[src/rtl/execute_muldiv_if.sv]
// ============================================================================
// Module   : execute_muldiv_if
// Brief    : ID/EX -> EX/MEM bundle for the execute stage with mul/div unit:
//            decoded operands, forwarding sources, pipeline outputs, stall.
// Revision : 1.0 - initial release
// ============================================================================
`default_nettype none

interface execute_muldiv_if #(
   parameter int LEN         = 32,
   parameter int NB          = 5,
   parameter int LEN_MEM_BUS = 9,
   parameter int LEN_WB_BUS  = 2
);
   // From the ID/EX register
   logic [LEN-1:0]         in_pc_branch;
   logic [LEN-1:0]         in_reg1;
   logic [LEN-1:0]         in_reg2;
   logic [LEN-1:0]         in_sign_extend;
   logic [NB-1:0]          in_rs;
   logic [NB-1:0]          in_rt;
   logic [NB-1:0]          in_rd;
   logic [NB-1:0]          in_shamt;
   logic [10:0]            execute_bus;
   logic [LEN_MEM_BUS-1:0] memory_bus;
   logic [LEN_WB_BUS-1:0]  writeBack_bus;
   // Forwarding sources
   logic                   register_write_3_4;
   logic                   register_write_4_5;
   logic [NB-1:0]          rd_3_4;
   logic [NB-1:0]          rd_4_5;
   logic [LEN-1:0]         in_mem_forw;
   logic [LEN-1:0]         in_wb_forw;
   logic                   flush;
   // To the EX/MEM register and hazard unit
   logic [LEN-1:0]         out_pc_branch;
   logic [LEN-1:0]         out_alu;
   logic [LEN-1:0]         out_reg2;
   logic                   zero_flag;
   logic [NB-1:0]          out_write_reg;
   logic [LEN_MEM_BUS-1:0] memory_bus_out;
   logic [LEN_WB_BUS-1:0]  writeBack_bus_out;
   logic                   stall_out;
   logic                   md_busy;

   modport master (
      output in_pc_branch, in_reg1, in_reg2, in_sign_extend,
      output in_rs, in_rt, in_rd, in_shamt, execute_bus, memory_bus, writeBack_bus,
      output register_write_3_4, register_write_4_5, rd_3_4, rd_4_5,
      output in_mem_forw, in_wb_forw, flush,
      input  out_pc_branch, out_alu, out_reg2, zero_flag, out_write_reg,
      input  memory_bus_out, writeBack_bus_out, stall_out, md_busy
   );

   modport slave (
      input  in_pc_branch, in_reg1, in_reg2, in_sign_extend,
      input  in_rs, in_rt, in_rd, in_shamt, execute_bus, memory_bus, writeBack_bus,
      input  register_write_3_4, register_write_4_5, rd_3_4, rd_4_5,
      input  in_mem_forw, in_wb_forw, flush,
      output out_pc_branch, out_alu, out_reg2, zero_flag, out_write_reg,
      output memory_bus_out, writeBack_bus_out, stall_out, md_busy
   );
endinterface

`default_nettype wire

[src/rtl/execute_muldiv.sv]
// ============================================================================
// Module   : execute_muldiv
// Brief    : MIPS execute stage with operand forwarding, ALU and an iterative
//            shift-add multiplier / restoring divider holding HI and LO.
// Revision : 1.0 - initial release
// ============================================================================
`default_nettype none

module execute_muldiv #(
   parameter int LEN         = 32,
   parameter int NB          = 5,
   parameter int LEN_MEM_BUS = 9,
   parameter int LEN_WB_BUS  = 2
) (
   input  logic          clk,
   input  logic          rst_n,
   execute_muldiv_if.slave ex
);

   localparam int SHW = $clog2(LEN);
   localparam int CW  = $clog2(LEN + 1);

   localparam logic [2:0] MD_MULT  = 3'd1;
   localparam logic [2:0] MD_MULTU = 3'd2;
   localparam logic [2:0] MD_DIV   = 3'd3;
   localparam logic [2:0] MD_DIVU  = 3'd4;
   localparam logic [2:0] MD_MFHI  = 3'd5;
   localparam logic [2:0] MD_MFLO  = 3'd6;

   typedef enum logic [1:0] {
      S_IDLE = 2'd0,
      S_RUN  = 2'd1,
      S_FIX  = 2'd2
   } md_state_t;

   // Decode / datapath wires
   logic [2:0]       md_op;
   logic             md_req, md_start, stall, is_signed, is_div;
   logic [LEN-1:0]   fwd_a, fwd_b, op1, op2, alu_res, result;
   logic [LEN-1:0]   abs_a, abs_b;
   logic             a_neg, b_neg;
   logic [NB-1:0]    write_reg;

   // Unit step wires
   logic [LEN:0]     mul_sum;
   logic [LEN:0]     div_shift;
   logic [LEN-1:0]   div_sub;
   logic             div_ge;
   logic [2*LEN-1:0] prod, prod_fix;

   // Unit state
   md_state_t        state_q;
   logic             busy_q;
   logic [CW-1:0]    cnt_q;
   logic [LEN-1:0]   hi_q, lo_q, acc_hi_q, acc_lo_q, opnd_q;
   logic             neg_res_q, neg_rem_q, is_div_q, b_zero_q;

   // EX/MEM pipeline register
   logic [LEN-1:0]         pcb_d, alu_d, reg2_d, pcb_q, alu_q, reg2_q;
   logic                   zero_d, zero_q;
   logic [NB-1:0]          wreg_d, wreg_q;
   logic [LEN_MEM_BUS-1:0] mem_d, mem_q;
   logic [LEN_WB_BUS-1:0]  wb_d, wb_q;

   assign md_op    = ex.execute_bus[10:8];
   assign md_req   = (md_op >= MD_MULT) && (md_op <= MD_MFLO);
   assign stall    = busy_q & md_req & ~ex.flush;
   assign md_start = (state_q == S_IDLE) && (md_op >= MD_MULT) && (md_op <= MD_DIVU)
                     && !ex.flush && !stall;
   assign is_signed = (md_op == MD_MULT) || (md_op == MD_DIV);
   assign is_div    = (md_op == MD_DIV) || (md_op == MD_DIVU);

   // Operand forwarding: EX/MEM has priority over MEM/WB, register 0 never forwards
   always_comb begin
      fwd_a = ex.in_reg1;
      if (ex.register_write_4_5 && (ex.rd_4_5 != '0) && (ex.rd_4_5 == ex.in_rs))
         fwd_a = ex.in_wb_forw;
      if (ex.register_write_3_4 && (ex.rd_3_4 != '0) && (ex.rd_3_4 == ex.in_rs))
         fwd_a = ex.in_mem_forw;
      fwd_b = ex.in_reg2;
      if (ex.register_write_4_5 && (ex.rd_4_5 != '0) && (ex.rd_4_5 == ex.in_rt))
         fwd_b = ex.in_wb_forw;
      if (ex.register_write_3_4 && (ex.rd_3_4 != '0) && (ex.rd_3_4 == ex.in_rt))
         fwd_b = ex.in_mem_forw;
   end

   // ALU operand selection, ALU and destination register
   always_comb begin
      if (ex.execute_bus[7])      op1 = ex.in_pc_branch;
      else if (ex.execute_bus[5]) op1 = {{(LEN-NB){1'b0}}, ex.in_shamt};
      else                        op1 = fwd_a;
      if (ex.execute_bus[7])      op2 = {{(LEN-1){1'b0}}, 1'b1};
      else if (ex.execute_bus[4]) op2 = ex.in_sign_extend;
      else                        op2 = fwd_b;

      case (ex.execute_bus[3:0])
         4'd0:    alu_res = op1 + op2;
         4'd1:    alu_res = op1 - op2;
         4'd2:    alu_res = op1 & op2;
         4'd3:    alu_res = op1 | op2;
         4'd4:    alu_res = op1 ^ op2;
         4'd5:    alu_res = ~(op1 | op2);
         4'd6:    alu_res = {{(LEN-1){1'b0}}, ($signed(op1) < $signed(op2))};
         4'd7:    alu_res = {{(LEN-1){1'b0}}, (op1 < op2)};
         4'd8:    alu_res = op2 << op1[SHW-1:0];
         4'd9:    alu_res = op2 >> op1[SHW-1:0];
         4'd10:   alu_res = $signed(op2) >>> op1[SHW-1:0];
         4'd11:   alu_res = op2 << (LEN / 2);
         default: alu_res = '0;
      endcase

      if (md_op == MD_MFHI)      result = hi_q;
      else if (md_op == MD_MFLO) result = lo_q;
      else                       result = alu_res;

      if (ex.execute_bus[7])      write_reg = '1;
      else if (ex.execute_bus[6]) write_reg = ex.in_rd;
      else                        write_reg = ex.in_rt;
   end

   // Magnitudes for signed ops and one iteration step of each algorithm
   always_comb begin
      a_neg     = is_signed & fwd_a[LEN-1];
      b_neg     = is_signed & fwd_b[LEN-1];
      abs_a     = a_neg ? -fwd_a : fwd_a;
      abs_b     = b_neg ? -fwd_b : fwd_b;
      mul_sum   = {1'b0, acc_hi_q} + (acc_lo_q[0] ? {1'b0, opnd_q} : {(LEN+1){1'b0}});
      div_shift = {acc_hi_q, acc_lo_q[LEN-1]};
      div_ge    = (div_shift >= {1'b0, opnd_q});
      div_sub   = div_shift[LEN-1:0] - opnd_q;
      prod      = {acc_hi_q, acc_lo_q};
      prod_fix  = neg_res_q ? -prod : prod;
   end

   // Multiply/divide sequencer: latch operands, iterate LEN times, sign-fix and commit
   always_ff @(posedge clk or negedge rst_n) begin
      if (!rst_n) begin
         state_q   <= S_IDLE;
         busy_q    <= 1'b0;
         cnt_q     <= '0;
         hi_q      <= '0;
         lo_q      <= '0;
         acc_hi_q  <= '0;
         acc_lo_q  <= '0;
         opnd_q    <= '0;
         neg_res_q <= 1'b0;
         neg_rem_q <= 1'b0;
         is_div_q  <= 1'b0;
         b_zero_q  <= 1'b0;
      end else begin
         case (state_q)
            S_IDLE: begin
               if (md_start) begin
                  state_q   <= S_RUN;
                  busy_q    <= 1'b1;
                  cnt_q     <= '0;
                  acc_hi_q  <= '0;
                  acc_lo_q  <= is_div ? abs_a : abs_b;
                  opnd_q    <= is_div ? abs_b : abs_a;
                  neg_res_q <= a_neg ^ b_neg;
                  neg_rem_q <= a_neg;
                  is_div_q  <= is_div;
                  b_zero_q  <= (fwd_b == '0);
               end
            end
            S_RUN: begin
               if (is_div_q) begin
                  acc_hi_q <= div_ge ? div_sub : div_shift[LEN-1:0];
                  acc_lo_q <= {acc_lo_q[LEN-2:0], div_ge};
               end else begin
                  acc_hi_q <= mul_sum[LEN:1];
                  acc_lo_q <= {mul_sum[0], acc_lo_q[LEN-1:1]};
               end
               cnt_q <= cnt_q + 1'b1;
               if (cnt_q == CW'(LEN - 1))
                  state_q <= S_FIX;
            end
            S_FIX: begin
               if (is_div_q) begin
                  // Remainder follows the dividend sign; this also restores the
                  // original dividend into HI for a zero divisor.
                  hi_q <= neg_rem_q ? -acc_hi_q : acc_hi_q;
                  if (b_zero_q) lo_q <= '1;
                  else          lo_q <= neg_res_q ? -acc_lo_q : acc_lo_q;
               end else begin
                  hi_q <= prod_fix[2*LEN-1:LEN];
                  lo_q <= prod_fix[LEN-1:0];
               end
               state_q <= S_IDLE;
               busy_q  <= 1'b0;
            end
            default: begin
               state_q <= S_IDLE;
               busy_q  <= 1'b0;
            end
         endcase
      end
   end

   // Next EX/MEM contents: bubble on flush or stall, otherwise the executed instruction
   always_comb begin
      pcb_d  = '0;
      alu_d  = '0;
      reg2_d = '0;
      zero_d = 1'b0;
      wreg_d = '0;
      mem_d  = '0;
      wb_d   = '0;
      if (!ex.flush && !stall) begin
         pcb_d  = ex.in_pc_branch + ex.in_sign_extend;
         alu_d  = result;
         reg2_d = fwd_b;
         zero_d = (result == '0);
         wreg_d = write_reg;
         mem_d  = ex.memory_bus;
         wb_d   = ex.writeBack_bus;
      end
   end

   // EX/MEM pipeline register
   always_ff @(posedge clk or negedge rst_n) begin
      if (!rst_n) begin
         pcb_q  <= '0;
         alu_q  <= '0;
         reg2_q <= '0;
         zero_q <= 1'b0;
         wreg_q <= '0;
         mem_q  <= '0;
         wb_q   <= '0;
      end else begin
         pcb_q  <= pcb_d;
         alu_q  <= alu_d;
         reg2_q <= reg2_d;
         zero_q <= zero_d;
         wreg_q <= wreg_d;
         mem_q  <= mem_d;
         wb_q   <= wb_d;
      end
   end

   assign ex.out_pc_branch     = pcb_q;
   assign ex.out_alu           = alu_q;
   assign ex.out_reg2          = reg2_q;
   assign ex.zero_flag         = zero_q;
   assign ex.out_write_reg     = wreg_q;
   assign ex.memory_bus_out    = mem_q;
   assign ex.writeBack_bus_out = wb_q;
   assign ex.stall_out         = stall;
   assign ex.md_busy           = busy_q;

endmodule

`default_nettype wire
[src/flat_wrapper.sv]
// flat-port wrapper written by rule: the top's interface ports become plain ports
module execute_muldiv_flat 
#(
   parameter int LEN         = 32,
   parameter int NB          = 5,
   parameter int LEN_MEM_BUS = 9,
   parameter int LEN_WB_BUS  = 2
)
  (clk, rst_n, ex_in_pc_branch, ex_in_reg1, ex_in_reg2, ex_in_sign_extend, ex_in_rs, ex_in_rt, ex_in_rd, ex_in_shamt, ex_execute_bus, ex_memory_bus, ex_writeBack_bus, ex_register_write_3_4, ex_register_write_4_5, ex_rd_3_4, ex_rd_4_5, ex_in_mem_forw, ex_in_wb_forw, ex_flush, ex_out_pc_branch, ex_out_alu, ex_out_reg2, ex_zero_flag, ex_out_write_reg, ex_memory_bus_out, ex_writeBack_bus_out, ex_stall_out, ex_md_busy);
  execute_muldiv_if #(.LEN(LEN), .NB(NB), .LEN_MEM_BUS(LEN_MEM_BUS), .LEN_WB_BUS(LEN_WB_BUS)) ex_i ();
  input  logic clk;
  input  logic rst_n;
  input wire logic [$bits(ex_i.in_pc_branch)-1:0] ex_in_pc_branch;
  input wire logic [$bits(ex_i.in_reg1)-1:0] ex_in_reg1;
  input wire logic [$bits(ex_i.in_reg2)-1:0] ex_in_reg2;
  input wire logic [$bits(ex_i.in_sign_extend)-1:0] ex_in_sign_extend;
  input wire logic [$bits(ex_i.in_rs)-1:0] ex_in_rs;
  input wire logic [$bits(ex_i.in_rt)-1:0] ex_in_rt;
  input wire logic [$bits(ex_i.in_rd)-1:0] ex_in_rd;
  input wire logic [$bits(ex_i.in_shamt)-1:0] ex_in_shamt;
  input wire logic [$bits(ex_i.execute_bus)-1:0] ex_execute_bus;
  input wire logic [$bits(ex_i.memory_bus)-1:0] ex_memory_bus;
  input wire logic [$bits(ex_i.writeBack_bus)-1:0] ex_writeBack_bus;
  input wire logic [$bits(ex_i.register_write_3_4)-1:0] ex_register_write_3_4;
  input wire logic [$bits(ex_i.register_write_4_5)-1:0] ex_register_write_4_5;
  input wire logic [$bits(ex_i.rd_3_4)-1:0] ex_rd_3_4;
  input wire logic [$bits(ex_i.rd_4_5)-1:0] ex_rd_4_5;
  input wire logic [$bits(ex_i.in_mem_forw)-1:0] ex_in_mem_forw;
  input wire logic [$bits(ex_i.in_wb_forw)-1:0] ex_in_wb_forw;
  input wire logic [$bits(ex_i.flush)-1:0] ex_flush;
  output wire logic [$bits(ex_i.out_pc_branch)-1:0] ex_out_pc_branch;
  output wire logic [$bits(ex_i.out_alu)-1:0] ex_out_alu;
  output wire logic [$bits(ex_i.out_reg2)-1:0] ex_out_reg2;
  output wire logic [$bits(ex_i.zero_flag)-1:0] ex_zero_flag;
  output wire logic [$bits(ex_i.out_write_reg)-1:0] ex_out_write_reg;
  output wire logic [$bits(ex_i.memory_bus_out)-1:0] ex_memory_bus_out;
  output wire logic [$bits(ex_i.writeBack_bus_out)-1:0] ex_writeBack_bus_out;
  output wire logic [$bits(ex_i.stall_out)-1:0] ex_stall_out;
  output wire logic [$bits(ex_i.md_busy)-1:0] ex_md_busy;
  assign ex_i.in_pc_branch = ex_in_pc_branch;
  assign ex_i.in_reg1 = ex_in_reg1;
  assign ex_i.in_reg2 = ex_in_reg2;
  assign ex_i.in_sign_extend = ex_in_sign_extend;
  assign ex_i.in_rs = ex_in_rs;
  assign ex_i.in_rt = ex_in_rt;
  assign ex_i.in_rd = ex_in_rd;
  assign ex_i.in_shamt = ex_in_shamt;
  assign ex_i.execute_bus = ex_execute_bus;
  assign ex_i.memory_bus = ex_memory_bus;
  assign ex_i.writeBack_bus = ex_writeBack_bus;
  assign ex_i.register_write_3_4 = ex_register_write_3_4;
  assign ex_i.register_write_4_5 = ex_register_write_4_5;
  assign ex_i.rd_3_4 = ex_rd_3_4;
  assign ex_i.rd_4_5 = ex_rd_4_5;
  assign ex_i.in_mem_forw = ex_in_mem_forw;
  assign ex_i.in_wb_forw = ex_in_wb_forw;
  assign ex_i.flush = ex_flush;
  assign ex_out_pc_branch = ex_i.out_pc_branch;
  assign ex_out_alu = ex_i.out_alu;
  assign ex_out_reg2 = ex_i.out_reg2;
  assign ex_zero_flag = ex_i.zero_flag;
  assign ex_out_write_reg = ex_i.out_write_reg;
  assign ex_memory_bus_out = ex_i.memory_bus_out;
  assign ex_writeBack_bus_out = ex_i.writeBack_bus_out;
  assign ex_stall_out = ex_i.stall_out;
  assign ex_md_busy = ex_i.md_busy;
  execute_muldiv #(.LEN(LEN), .NB(NB), .LEN_MEM_BUS(LEN_MEM_BUS), .LEN_WB_BUS(LEN_WB_BUS)) u_core (.clk(clk), .rst_n(rst_n), .ex(ex_i));
endmodule
[config.mk]
export PLATFORM = ihp-sg13g2
export DESIGN_NAME = execute_muldiv_flat
export DESIGN_NICKNAME = d
export VERILOG_FILES = /design/src/rtl/execute_muldiv_if.sv /design/src/rtl/execute_muldiv.sv /design/src/flat_wrapper.sv
export SDC_FILE = /design/constraint.sdc
export NUM_CORES = 2
export LEC_CHECK = 0
export ABC_AREA = 0
export ABC_CLOCK_PERIOD_IN_PS = 4500
export BUFFER_PORTS_ARGS = -buffer_cell sg13g2_buf_2
export CAP_MARGIN = 20
export CELL_PAD_IN_SITES_DETAIL_PLACEMENT = 0
export CELL_PAD_IN_SITES_GLOBAL_PLACEMENT = 2
export CORE_MARGIN = 25
export CORE_UTILIZATION = 38
export DETAILED_ROUTE_END_ITERATION = 12
export PLACE_DENSITY = 0.87
export SYNTH_ARGS = -nofsm -noshare
export SYNTH_HDL_FRONTEND = slang
export SYNTH_SLANG_ARGS = --single-unit
[constraint.sdc]
create_clock -name clk -period 4.5 [get_ports clk]
set_clock_uncertainty 0.15 [all_clocks]
set_input_delay 0.45 -clock clk [delete_from_list [all_inputs] [get_ports clk]]
set_output_delay 0.45 -clock clk [all_outputs]
set_load 0.01 [all_outputs]
[ihp-sg13g2_excerpts/config.mk]
# From ihp-sg13g2/config.mk (excerpt)
# A value set with ?= is a default, which the design's own settings replace.
export DONT_USE_CELLS += \
sg13g2_lgcp_1 \
sg13g2_sighold \
sg13g2_slgcp_1 \
sg13g2_dfrbp_2
export IO_PLACER_V ?= Metal2
export IO_PLACER_H ?= Metal3
export MIN_ROUTING_LAYER    ?= Metal2
export MAX_ROUTING_LAYER    ?= Metal5
[ihp-sg13g2_excerpts/tech.lef]
# From ihp-sg13g2/lef/sg13g2_tech.lef (excerpt)
LAYER Metal1
  TYPE ROUTING ;
  DIRECTION HORIZONTAL ;
  PITCH 0.42 ;
  WIDTH 0.16 ;
END Metal1
LAYER Metal2
  TYPE ROUTING ;
  DIRECTION VERTICAL ;
  PITCH 0.48 ;
  WIDTH 0.20 ;
END Metal2
LAYER Metal3
  TYPE ROUTING ;
  DIRECTION HORIZONTAL ;
  PITCH 0.42 ;
  WIDTH 0.20 ;
END Metal3
LAYER Metal4
  TYPE ROUTING ;
  DIRECTION VERTICAL ;
  PITCH 0.48 ;
  WIDTH 0.20 ;
END Metal4
LAYER Metal5
  TYPE ROUTING ;
  DIRECTION HORIZONTAL ;
  PITCH 0.42 ;
  WIDTH 0.20 ;
END Metal5
# From ihp-sg13g2/lef/sg13g2_stdcell.lef (excerpt)
SITE CoreSite
  CLASS CORE ;
  SIZE 0.48 BY 3.78 ;
END CoreSite
[ihp-sg13g2_excerpts/setRC.tcl]
# From ihp-sg13g2/setRC.tcl (excerpt)
# Resistance in kohm and capacitance in pF, per um of wire. Final timing uses extracted values instead.
set_layer_rc -layer Metal2 -resistance 2.53519E-03 -capacitance 1.69121E-04
set_layer_rc -layer Metal3 -resistance 1.54329E-03 -capacitance 1.82832E-04
set_layer_rc -layer Metal4 -resistance 6.31424E-04 -capacitance 1.66454E-04
set_layer_rc -layer Metal5 -resistance 6.84051E-04 -capacitance 8.57431E-05
set_wire_rc -signal -resistance 2.07259E-03 -capacitance 1.73072E-04
set_wire_rc -clock -resistance 2.48603E-03 -capacitance 1.44812E-04
[ihp-sg13g2_excerpts/cells.lib]
/* An excerpt, not the whole library; the values are those that the flow read. Cells: for some kinds
   of gate, the type with the most instances after synthesis. Some cells of the worst setup path
   after synthesis are included. Some of that path's arcs have their delay table, with only the
   index points near the path's slews and loads. Of an arc's conditions, only those that set its
   delay on the path are kept. Other cells, attributes and tables are omitted. */
/* ihp-sg13g2/lib/sg13g2_stdcell_typ_1p20V_25C.lib */
library (sg13g2_stdcell_typ_1p20V_25C) {
  delay_model : table_lookup;
  capacitive_load_unit (1,pf);
  leakage_power_unit : "1pW";
  time_unit : "1ns";
  voltage_unit : "1V";
  nom_temperature : 25;
  nom_voltage : 1.2;
  operating_conditions (sg13g2_stdcell_typ_1p20V_25C) {
    process : 1;
    temperature : 25;
    voltage : 1.2;
  }
  lu_table_template (TIMING_DELAY_7x7ds1) {
    variable_1 : input_net_transition;
    variable_2 : total_output_net_capacitance;
  }
  cell (sg13g2_a221oi_1) {
    area : 14.5152;
    pin (Y) {
      direction : "output";
      function : "!((A1*A2)+(B1*B2)+C1)";
      max_capacitance : 0.3;
      timing () {
        related_pin : "A2";
        timing_sense : negative_unate;
        timing_type : combinational;
        when : "(A1 * !B1 * !B2 * !C1)";
        cell_fall (TIMING_DELAY_7x7ds1) {
          index_1 ("0.0186, 0.0966");
          index_2 ("0.001, 0.0234");
          values ( \
            "0.0552026, 0.155315", \
            "0.0883934, 0.192661" \
          );
        }
      }
    }
    pin (A1) {
      direction : "input";
      capacitance : 0.00296655;
      rise_capacitance : 0.00294125;
      fall_capacitance : 0.00299185;
    }
    pin (A2) {
      direction : "input";
      capacitance : 0.00300247;
      rise_capacitance : 0.00305076;
      fall_capacitance : 0.00295419;
    }
    pin (B1) {
      direction : "input";
      capacitance : 0.00292453;
      rise_capacitance : 0.00291621;
      fall_capacitance : 0.00293285;
    }
    pin (B2) {
      direction : "input";
      capacitance : 0.00302059;
      rise_capacitance : 0.00308525;
      fall_capacitance : 0.00295594;
    }
    pin (C1) {
      direction : "input";
      capacitance : 0.0028559;
      rise_capacitance : 0.00293337;
      fall_capacitance : 0.00277843;
    }
  }
  cell (sg13g2_buf_1) {
    area : 7.2576;
    cell_leakage_power : 110.317;
    pin (X) {
      direction : "output";
      function : "A";
      max_capacitance : 0.3;
    }
    pin (A) {
      direction : "input";
      capacitance : 0.00226339;
      rise_capacitance : 0.00229273;
      fall_capacitance : 0.00223405;
    }
  }
  cell (sg13g2_buf_8) {
    area : 23.5872;
    pin (X) {
      direction : "output";
      function : "A";
      max_capacitance : 2.4;
      timing () {
        related_pin : "A";
        timing_sense : positive_unate;
        timing_type : combinational;
        cell_rise (TIMING_DELAY_7x7ds1) {
          index_1 ("0.0186, 0.0966");
          index_2 ("0.001, 0.1872, 0.312");
          values ( \
            "0.0558704, 0.128711, 0.172578", \
            "0.0936785, 0.167695, 0.211413" \
          );
        }
      }
    }
    pin (A) {
      direction : "input";
      capacitance : 0.00856578;
      rise_capacitance : 0.00870885;
      fall_capacitance : 0.00842272;
    }
  }
  cell (sg13g2_mux2_1) {
    area : 18.144;
    pin (X) {
      direction : "output";
      function : "(!S*A0)+(S*A1)";
      max_capacitance : 0.3;
      timing () {
        related_pin : "S";
        timing_sense : negative_unate;
        timing_type : combinational;
        when : "(A0 * !A1)";
        cell_fall (TIMING_DELAY_7x7ds1) {
          index_1 ("0.0186, 0.0966, 0.174, 0.3294, 0.6408");
          index_2 ("0.001, 0.0234, 0.039");
          values ( \
            "0.138607, 0.204684, 0.240811", \
            "0.171992, 0.237997, 0.274246", \
            "0.193266, 0.259153, 0.295551", \
            "0.223782, 0.289763, 0.326061", \
            "0.268417, 0.334422, 0.370815" \
          );
        }
      }
    }
    pin (A0) {
      direction : "input";
      capacitance : 0.00278055;
      rise_capacitance : 0.00282301;
      fall_capacitance : 0.00273808;
    }
    pin (A1) {
      direction : "input";
      capacitance : 0.00288461;
      rise_capacitance : 0.0029269;
      fall_capacitance : 0.00284232;
    }
    pin (S) {
      direction : "input";
      capacitance : 0.00505031;
      rise_capacitance : 0.00509659;
      fall_capacitance : 0.00500403;
    }
  }
  cell (sg13g2_nand2_1) {
    area : 7.2576;
    cell_leakage_power : 81.2456;
    pin (Y) {
      direction : "output";
      function : "!(A*B)";
      max_capacitance : 0.3;
    }
    pin (A) {
      direction : "input";
      capacitance : 0.00288593;
      rise_capacitance : 0.00292764;
      fall_capacitance : 0.00284422;
    }
    pin (B) {
      direction : "input";
      capacitance : 0.00297812;
      rise_capacitance : 0.00309603;
      fall_capacitance : 0.0028602;
    }
  }
  cell (sg13g2_nor2_1) {
    area : 7.2576;
    cell_leakage_power : 82.9235;
    pin (Y) {
      direction : "output";
      function : "!(A+B)";
      max_capacitance : 0.3;
    }
    pin (A) {
      direction : "input";
      capacitance : 0.00304068;
      rise_capacitance : 0.00301218;
      fall_capacitance : 0.00306918;
    }
    pin (B) {
      direction : "input";
      capacitance : 0.00291906;
      rise_capacitance : 0.00299277;
      fall_capacitance : 0.00284534;
    }
  }
  cell (sg13g2_o21ai_1) {
    area : 9.072;
    cell_leakage_power : 126.64;
    pin (Y) {
      direction : "output";
      function : "!((A1+A2)*B1)";
      max_capacitance : 0.3;
      timing () {
        related_pin : "A2";
        timing_sense : negative_unate;
        timing_type : combinational;
        cell_rise (TIMING_DELAY_7x7ds1) {
          index_1 ("0.0186, 0.0966, 0.174");
          index_2 ("0.001, 0.0234, 0.039");
          values ( \
            "0.0584838, 0.216364, 0.323736", \
            "0.0878974, 0.251992, 0.359716", \
            "0.108542, 0.286795, 0.394957" \
          );
        }
      }
    }
    pin (A1) {
      direction : "input";
      capacitance : 0.00337155;
      rise_capacitance : 0.00346418;
      fall_capacitance : 0.00327892;
    }
    pin (A2) {
      direction : "input";
      capacitance : 0.0033406;
      rise_capacitance : 0.00352754;
      fall_capacitance : 0.00315366;
    }
    pin (B1) {
      direction : "input";
      capacitance : 0.00320963;
      rise_capacitance : 0.00329962;
      fall_capacitance : 0.00311964;
    }
  }
}
; After elaboration in Yosys (flattened, before gate mapping)
; Cells that the tools add are included.
[word_totals]
register_bits = 286
latchBits = 0
ram_bits = 0
romBits = 0
input_bits = 249
out_inout_bits = 115
mem_count = 0
[op_classes]
n_addsub = 11
multipliers = 0
div_mod_pow = 0
order_cmp = 6
n_eq_ne = 25
shifts = 3
n_mux = 45
bitwise = 11
reduce_logical = 27
[ops]
columns = cell, count
row1 = $mux 32, 28
row2 = $pmux 32 s12, 1
row3 = $neg 32->32, 4
row4 = $pmux 32 s2, 2
row5 = $add 32x32->32, 2
row6 = $logic_not 32->1, 2
row7 = $lt 32x32->1, 2
row8 = $mux 64, 1
row9 = $neg 64->64, 1
row10 = $sub 32x32->32, 2
row11 = $add 32x33->33, 1
row12 = $ge 33x32->1, 1
row13 = $and 32x32->32, 1
row14 = $not 32->32, 1
row15 = $or 32x32->32, 1
row16 = $shl 32x5->32, 1
row17 = $shr 32x5->32, 1
row18 = $sshr 32x5->32, 1
row19 = $xor 32x32->32, 1
row20 = $eq 5x5->1, 4
row21 = $eq 4x3->1 const B, 4
row22 = $eq 4x4->1 const B, 4
row23 = $mux 5, 3
row24 = $logic_and 1x1->1, 12
row25 = other kinds (29), 47

; Logic depth before layout (Yosys ltp)
[depth]
word_depth = 14
mapped_depth = 30

; Worst setup path before layout
; OpenSTA, ideal clock, no wires.
[synth_path]
path_kind = input -> register
startpoint = input ex_rd_4_5[0]
endpoint = register u_core.zero_q, in the netlist u_core.ex.zero_flag
setup_ns = 0.122
arrival_ns = 3.609
required_ns = 4.228
slack_ns = 0.619
cell_stages = 28
n_path_buf = 8
cell_sequence = buf_4 or2_1 a221oi_1 buf_4 and2_1 buf_8 mux2_1 mux2_1 buf_1 a22oi_1 buf_1 nor2_1 buf_1 or3_1 buf_1 nor4_1 a221oi_1 a22oi_1 buf_1 a221oi_1 nor3_1 mux2_1 a221oi_1 nand2_1 o21ai_1 nand3_1 nor4_1 nor2b_1
[synth_between]
elab_chain_len = 14
[synth_rtl]
columns = element, line_no
row1 = start: declaration, flat_wrapper.sv:27  ; input wire logic [$bits(ex_i.rd_4_5)-1:0] ex_rd_4_5;
row2 = "parallel branches: the longest is 9 deep, another holds $sub 32x32->32", n/a
row3 = $pmux 32 s12 *, execute_muldiv.sv:96  ; case (ex.execute_bus[3:0])
row4 = $mux 32 *, execute_muldiv.sv:113  ; else if (md_op == MD_MFLO) result = lo_q;
row5 = $mux 32 *, execute_muldiv.sv:112  ; if (md_op == MD_MFHI) result = hi_q;
row6 = $logic_not 32->1 *, execute_muldiv.sv:213  ; zero_d = (result == '0);
row7 = $mux 1 *, execute_muldiv.sv:209  ; if (!ex.flush && !stall) begin
row8 = named net u_core.zero_d, execute_muldiv.sv:60  ; logic zero_d, zero_q;
row9 = end signal: assignment, execute_muldiv.sv:234  ; zero_q <= zero_d;
row10 = end: declaration, execute_muldiv.sv:60
; Mark *: on every way through the listed nets, which the timed path passes.
; A chain may end at the register's enable or synchronous reset.

; Final worst setup path
[layout_path]
startpoint = input ex_rd_4_5[4]
endpoint = register u_core.acc_lo_q[14]
[layout_between]
elab_chain_len = 10
[layout_rtl]
columns = element, line_no
row1 = $reduce_bool 5->1, "execute_muldiv.sv:76, execute_muldiv.sv:81"
row2 = $logic_and 1x1->1, "execute_muldiv.sv:76, execute_muldiv.sv:81"
row3 = "$logic_and 1x1->1, on equally long branches", "execute_muldiv.sv:81, execute_muldiv.sv:76"
row4 = "$mux 32, on equally long branches", "execute_muldiv.sv:81, execute_muldiv.sv:76"
row5 = "$mux 32, on equally long branches", "execute_muldiv.sv:83, execute_muldiv.sv:78"
row6 = "$neg 32->32, or another cell as far along", execute_muldiv.sv:126  ; abs_b = b_neg ? -fwd_b : fwd_b;
row7 = "$mux 32, on equally long branches", "execute_muldiv.sv:126, execute_muldiv.sv:125"
row8 = $mux 32 *, execute_muldiv.sv:158  ; acc_lo_q <= is_div ? abs_a : abs_b;
row9 = $mux 32 *, execute_muldiv.sv:153  ; if (md_start) begin
row10 = $pmux 32 s2 *, execute_muldiv.sv:151  ; case (state_q)
row11 = end signal: assignment, execute_muldiv.sv:158
row12 = end signal: assignment, execute_muldiv.sv:169  ; acc_lo_q <= {acc_lo_q[LEN-2:0], div_ge};
row13 = end signal: assignment, execute_muldiv.sv:172  ; acc_lo_q <= {mul_sum[0], acc_lo_q[LEN-1:1]};
row14 = end: declaration, execute_muldiv.sv:55  ; logic [LEN-1:0] hi_q, lo_q, acc_hi_q, acc_lo_q, opnd_q;
; Every way passes the cells marked *; elsewhere a longest branch is shown, timed or not. The select of a mux whose other input is x is not followed.

; Use of the excerpt's cells after synthesis
[synth_cells_by_type]
columns = cell_type, count, area_um2
row1 = buf_1, 568, 4122.3
row2 = nand2_1, 542, 3933.6
row3 = o21ai_1, 502, 4554.1
row4 = nor2_1, 460, 3338.5
row5 = mux2_1, 148, 2685.3
row6 = a221oi_1, 140, 2032.1
row7 = buf_8, 12, 283.0
row8 = types not in the excerpt (30), 2640, 40378.8
row9 = total, 5012, 61327.9

; Slew, load and delay along the worst setup path after synthesis
; OpenSTA, ideal clock, no wires.
[synth_path_start]
path_kind = input -> register
port_arrival_ns = 0.4500
[synth_arcs]
columns = cell_type, pins, edges, in_slew_ns, output_load_pF, arc_delay_ns
row1 = buf_4, A->X, fall->fall, 0.0000, 0.0165, 0.0642
row2 = or2_1, B->X, fall->fall, 0.0271, 0.0030, 0.0952
row3 = a221oi_1, B2->Y, fall->rise, 0.0280, 0.0039, 0.1363
row4 = buf_4, A->X, rise->rise, 0.1181, 0.0198, 0.1365
row5 = and2_1, A->X, rise->rise, 0.0410, 0.0087, 0.0993
row6 = buf_8, A->X, rise->rise, 0.0490, 0.0326, 0.0831
row7 = mux2_1, S->X, rise->fall, 0.0310, 0.0028, 0.1493
row8 = mux2_1, A1->X, fall->fall, 0.0343, 0.0022, 0.1075
row9 = buf_1, A->X, fall->fall, 0.0334, 0.0176, 0.1001
row10 = a22oi_1, B2->Y, fall->rise, 0.0632, 0.0023, 0.0727
row11 = buf_1, A->X, rise->rise, 0.0703, 0.0205, 0.1291
row12 = nor2_1, B->Y, rise->fall, 0.0925, 0.0022, 0.0462
row13 = [4 not listed], n/a, n/a, n/a, n/a, n/a
row14 = a221oi_1, B1->Y, rise->fall, 0.1199, 0.0052, 0.1040
row15 = a22oi_1, B2->Y, fall->rise, 0.0843, 0.0023, 0.0803
row16 = buf_1, A->X, rise->rise, 0.0631, 0.0123, 0.1019
row17 = a221oi_1, A2->Y, rise->fall, 0.0607, 0.0061, 0.0964
row18 = nor3_1, A->Y, fall->rise, 0.0885, 0.0137, 0.2137
row19 = mux2_1, S->X, rise->fall, 0.2100, 0.0030, 0.2061
row20 = a221oi_1, A2->Y, fall->rise, 0.0358, 0.0031, 0.1440
row21 = nand2_1, B->Y, rise->fall, 0.1122, 0.0032, 0.0730
row22 = o21ai_1, A2->Y, fall->rise, 0.0516, 0.0061, 0.1075
row23 = nand3_1, B->Y, rise->fall, 0.1002, 0.0030, 0.0927
row24 = nor4_1, C->Y, fall->rise, 0.0709, 0.0023, 0.1292
row25 = nor2b_1, B_N->Y, rise->rise, 0.1076, 0.0014, 0.1109
[synth_capture]
arrival_ns = 3.6089
required_ns = 4.2279
slack_ns = 0.6190

==> impl_metrics.py <==
metrics = {
    "setup_path": {
        "timing.critical_path.fanout_max": 8,
        "reg_to_reg_startpoint": "u_core.acc_lo_q[1]$_DFFE_PN0P_",
        "cp_top_family": "buffers and inverters",
        "rr_endpoint": "u_core.hi_q[29]$_DFFE_PN0P_",
        "setup.worst_path.start_class": "primary input",
        "timing.reg2reg.setup_slack_ns": 0.14,
        "crit_required_ns": 4.50,
        "timing.critical_path.to_type": "flip-flop",
        "worst_r2r_path_depth": 23,
        "worst_ep_arrival_time_ns": 4.58,
        "cp_slowest_stage_delay_ns": 0.21,
        "path_class": "in2reg",
        "timing.critical_path.slowest_stage_cell": "sg13g2_nor4_2",
        "crit_buf_inv": 28,
        "worst_path_most_repeated_cell": "sg13g2_buf_1",
    },
    "die": {
        "die_w_microns": 451.8,
        "num_io_pins": 364,
        "tap_cells": 0,
        "die_area_sq_um": 204100,
        "die_height_microns": 451.8,
        "fp-row-count": 105,
        "initial_core_util_pct": 38.51,
        "fp.coreArea_sq_um": 159300,
    },
    "drt": {
        "totalWireLength_mm": 232.0,
        "drt_pre_antenna_iters": 5,
        "antenna_violating_nets_post_route": 0,
        "drt-vias-per-instance": 6.975,
        "num_vias": 40990,
        "post-route-drc-count": 0,
        "detail_route.iter0.violations": 3860,
        "wl_per_cell_microns": 39.47,
    },
    "place": {
        "preCtsSetupSlack_ns": -0.3067,
        "dp_area_sq_um": 67020,
        "placer_congestion_estimate": 0.6907,
        "port-buffer-count": 363,
        "dp_hpwl_mm": 198.2,
    },
    "sta": {
        "fin_setup_tns_ns": -0.08239,
        "final.period_utilization_pct": 101.8,
        "max_slew.worst_pin.slew_ns": 0.7523,
        "fin_crit_ns": 4.582,
        "final_hold_viol_count": 0,
        "rsz0062_at_grt": "true",
        "timing.fmax_ghz": 0.2182,
        "timing.final.max_slew_violations": 0,
        "slew-limit-headroom_pct": 70.00,
        "fanout_violations": 0,
        "post-route-worst-setup-slack_ns": -0.08239,
        "setup_violations": 1,
    },
    "hold_path": {
        "worst_hold_path_stage_count": 2,
        "hold_path_class": "reg2reg",
        "worstHoldEndpoint": "u_core.hi_q[28]$_DFFE_PN0P_",
        "holdCritStartpoint": "u_core.hi_q[28]$_DFFE_PN0P_",
    },
    "cells_and_area": {
        "end_of_flow_core_utilization_pct": 44.25,
        "mostFrequentLayoutCell": "sg13g2_buf_1",
        "antenna-diode-count": 0,
        "commonest_cells_after_routing_fill_and_taps_aside": "sg13g2_buf_1 (986), sg13g2_nand2_1 (540), sg13g2_o21ai_1 (502)",
        "nNetsFinal": 6123,
        "final_design_area_no_fill_sq_um": 70470,
        "syn2layout_area_growth_pct": 14.90,
        "drive_gt1_share_pct": 11.03,
    },
    "grt": {
        "maximum_number_of_pins_on_one_net_before_global_route_repair": 9,
        "grt_antenna_before_repair": 1,
        "first_global_vias": 39040,
        "gr-usage-all-layers_pct": 14.15,
        "grt_overflow": 0,
        "grt_pass1_wl_mm": 319.6,
    },
    "clocking": {
        "root_buffer_selected_by_cts": "sg13g2_buf_16",
        "number_of_buffers_created_by_cts": 45,
        "cts.sink_count": 286,
        "clkLatencyLatePin_ns": 0.30,
        "clk_transition_reported_paths_ns": 0.03,
        "cts-htree-levels": 3,
        "clock_path_buffers": 3,
        "tritoncts_clock_tree": "built",
    },
    "synthesis": {
        "syn-num-nets": 5261,
        "synth_area_leader_cell": "sg13g2_dfrbpq_1",
        "yosys_register_bits": 286,
        "yosys.cell_types.count": 37,
        "yosysWarningCount": 1,
        "synth_top_cell_area_share_pct": 22.85,
        "synth_area_sq_um": 61330,
        "netlist_top_cells_area": "sg13g2_dfrbpq_1 (23%), sg13g2_o21ai_1 (7.4%), sg13g2_buf_1 (6.7%), sg13g2_nand2_1 (6.4%), sg13g2_xnor2_1 (5.7%)",
        "synth.avg_cell_area_sq_um": 12.24,
        "synth_sequential_area_ratio_pct": 22.85,
        "synthesis.instances": 5012,
        "postSynth.topFlopCell": "sg13g2_dfrbpq_1",
    },
    "job": {
        "drv_cap": 0,
    },
    "run_status": {
        "status": "complete, but fails checks",
        "failed_checks": "negative setup slack",
    },
    "power_and_ir_drop": {
        "design_power_total_mw": 12.82,
        "leakagePower_nw": 5841,
        "power_per_cell_area_nw_per_um2": 181.9,
        "power.ir.vdd_worst_v": 0.01398,
    },
}
==> cells in the mapped netlist, types with 15 or more instances <==
cell type / instances
sg13g2_a221oi_1: 140
sg13g2_nand3_1: 205
sg13g2_buf_1: 568
sg13g2_nor2_1: 460
sg13g2_xnor2_1: 242
sg13g2_nor2b_1: 52
sg13g2_and2_1: 154
sg13g2_and3_1: 20
sg13g2_buf_4: 30
sg13g2_nor4_2: 20
sg13g2_or4_1: 33
sg13g2_dfrbpq_1: 286
sg13g2_nand3b_1: 28
sg13g2_mux4_1: 61
sg13g2_nor3_1: 93
sg13g2_nor4_1: 47
sg13g2_buf_2: 94
sg13g2_inv_1: 210
sg13g2_a22oi_1: 162
sg13g2_or2_1: 76
sg13g2_mux2_1: 148
sg13g2_a21oi_1: 328
sg13g2_nand4_1: 76
sg13g2_nand2b_1: 123
sg13g2_nand2_1: 542
sg13g2_a21o_1: 131
sg13g2_xor2_1: 97
sg13g2_and4_1: 15
sg13g2_o21ai_1: 502
sg13g2_or3_1: 39
==> what timing repair did <==
item / 4_1_cts / 5_1_grt
hold endpoints to repair: 0 / 0
setup endpoints to repair: 0 / 49
hold buffers: 0 / 0
resized for setup: 0 / 59
setup buffers: 0 / 122
==> stage by stage <==
| stage | hold WS (ns) | cells |
|---|---|---|
| 3_3_place_gp | 0.1224 | 5706 |
| 6_report | 0.1332 | 5877 |
| 2_1_floorplan | 0.1104 | 5012 |
| 5_1_grt | 0.07756 | 5877 |
| 4_1_cts | 0.08147 | 5757 |
| 3_5_place_dp | 0.1264 | 5707 |
==> how the worst max path moves through the flow <==
stage / startpoint / endpoint / slack (ns) / cells past startpoint
final: ex_rd_4_5[4] / u_core.acc_lo_q[14]$_DFFE_PN0P_ / -0.08 / 43
after CTS: ex_rd_4_5[4] / u_core.ex.zero_flag$_DFF_PN0_ / 0.04 / 30
after global routing: ex_rd_4_5[4] / u_core.acc_lo_q[14]$_DFFE_PN0P_ / -0.15 / 43
after global placement: ex_rd_4_5[1] / u_core.ex.zero_flag$_DFF_PN0_ / -0.37 / 28
after detailed placement: ex_rd_4_5[4] / u_core.ex.zero_flag$_DFF_PN0_ / -0.31 / 30
after floorplan: ex_rd_4_5[0] / u_core.ex.zero_flag$_DFF_PN0_ / 0.62 / 28
==> final cells by class <==
type,instances,area [sq um]
repair buffers,1522,12570
clock inverters,1,7.258
inverters,211,1152
clock buffers,49,2223
multi-input cells,3808,40510
fillers,10240,88790
flip-flops and latches,286,14010
==> where the power goes <==
group          switching, mW  internal [mW]
logic                   3.55           2.30
registers              0.406           4.12
clock network          0.859           1.58
==> cell families (layout without fill, tap and decap cells) <==
group,after synthesis,after routing,share of synthesized area [%]
simple gates,1992,1992,28.29
compound gates,1268,1268,21.29
mux,209,209,8.168
buf+inv,918,1783,11.38
flops,286,286,22.85
xor+xnor,339,339,8.024
==> layer usage <==
metal   up-vias  global-route usage, %  routed length, microns
Metal5        -                 0.3693                    2470
Metal4      168                  2.126                   23660
Metal1    19130                      -                       -
Metal3     2329                  25.50                  114800
Metal2    19370                  28.96                   91070
==> worst min-delay path, cell delays in order (launching register included) <==
cell,delay (ns)
sg13g2_dfrbpq_1,0.17
sg13g2_nand2_1,0.04
sg13g2_o21ai_1,0.04
No activity file was read; power rests on OpenSTA's default activity.
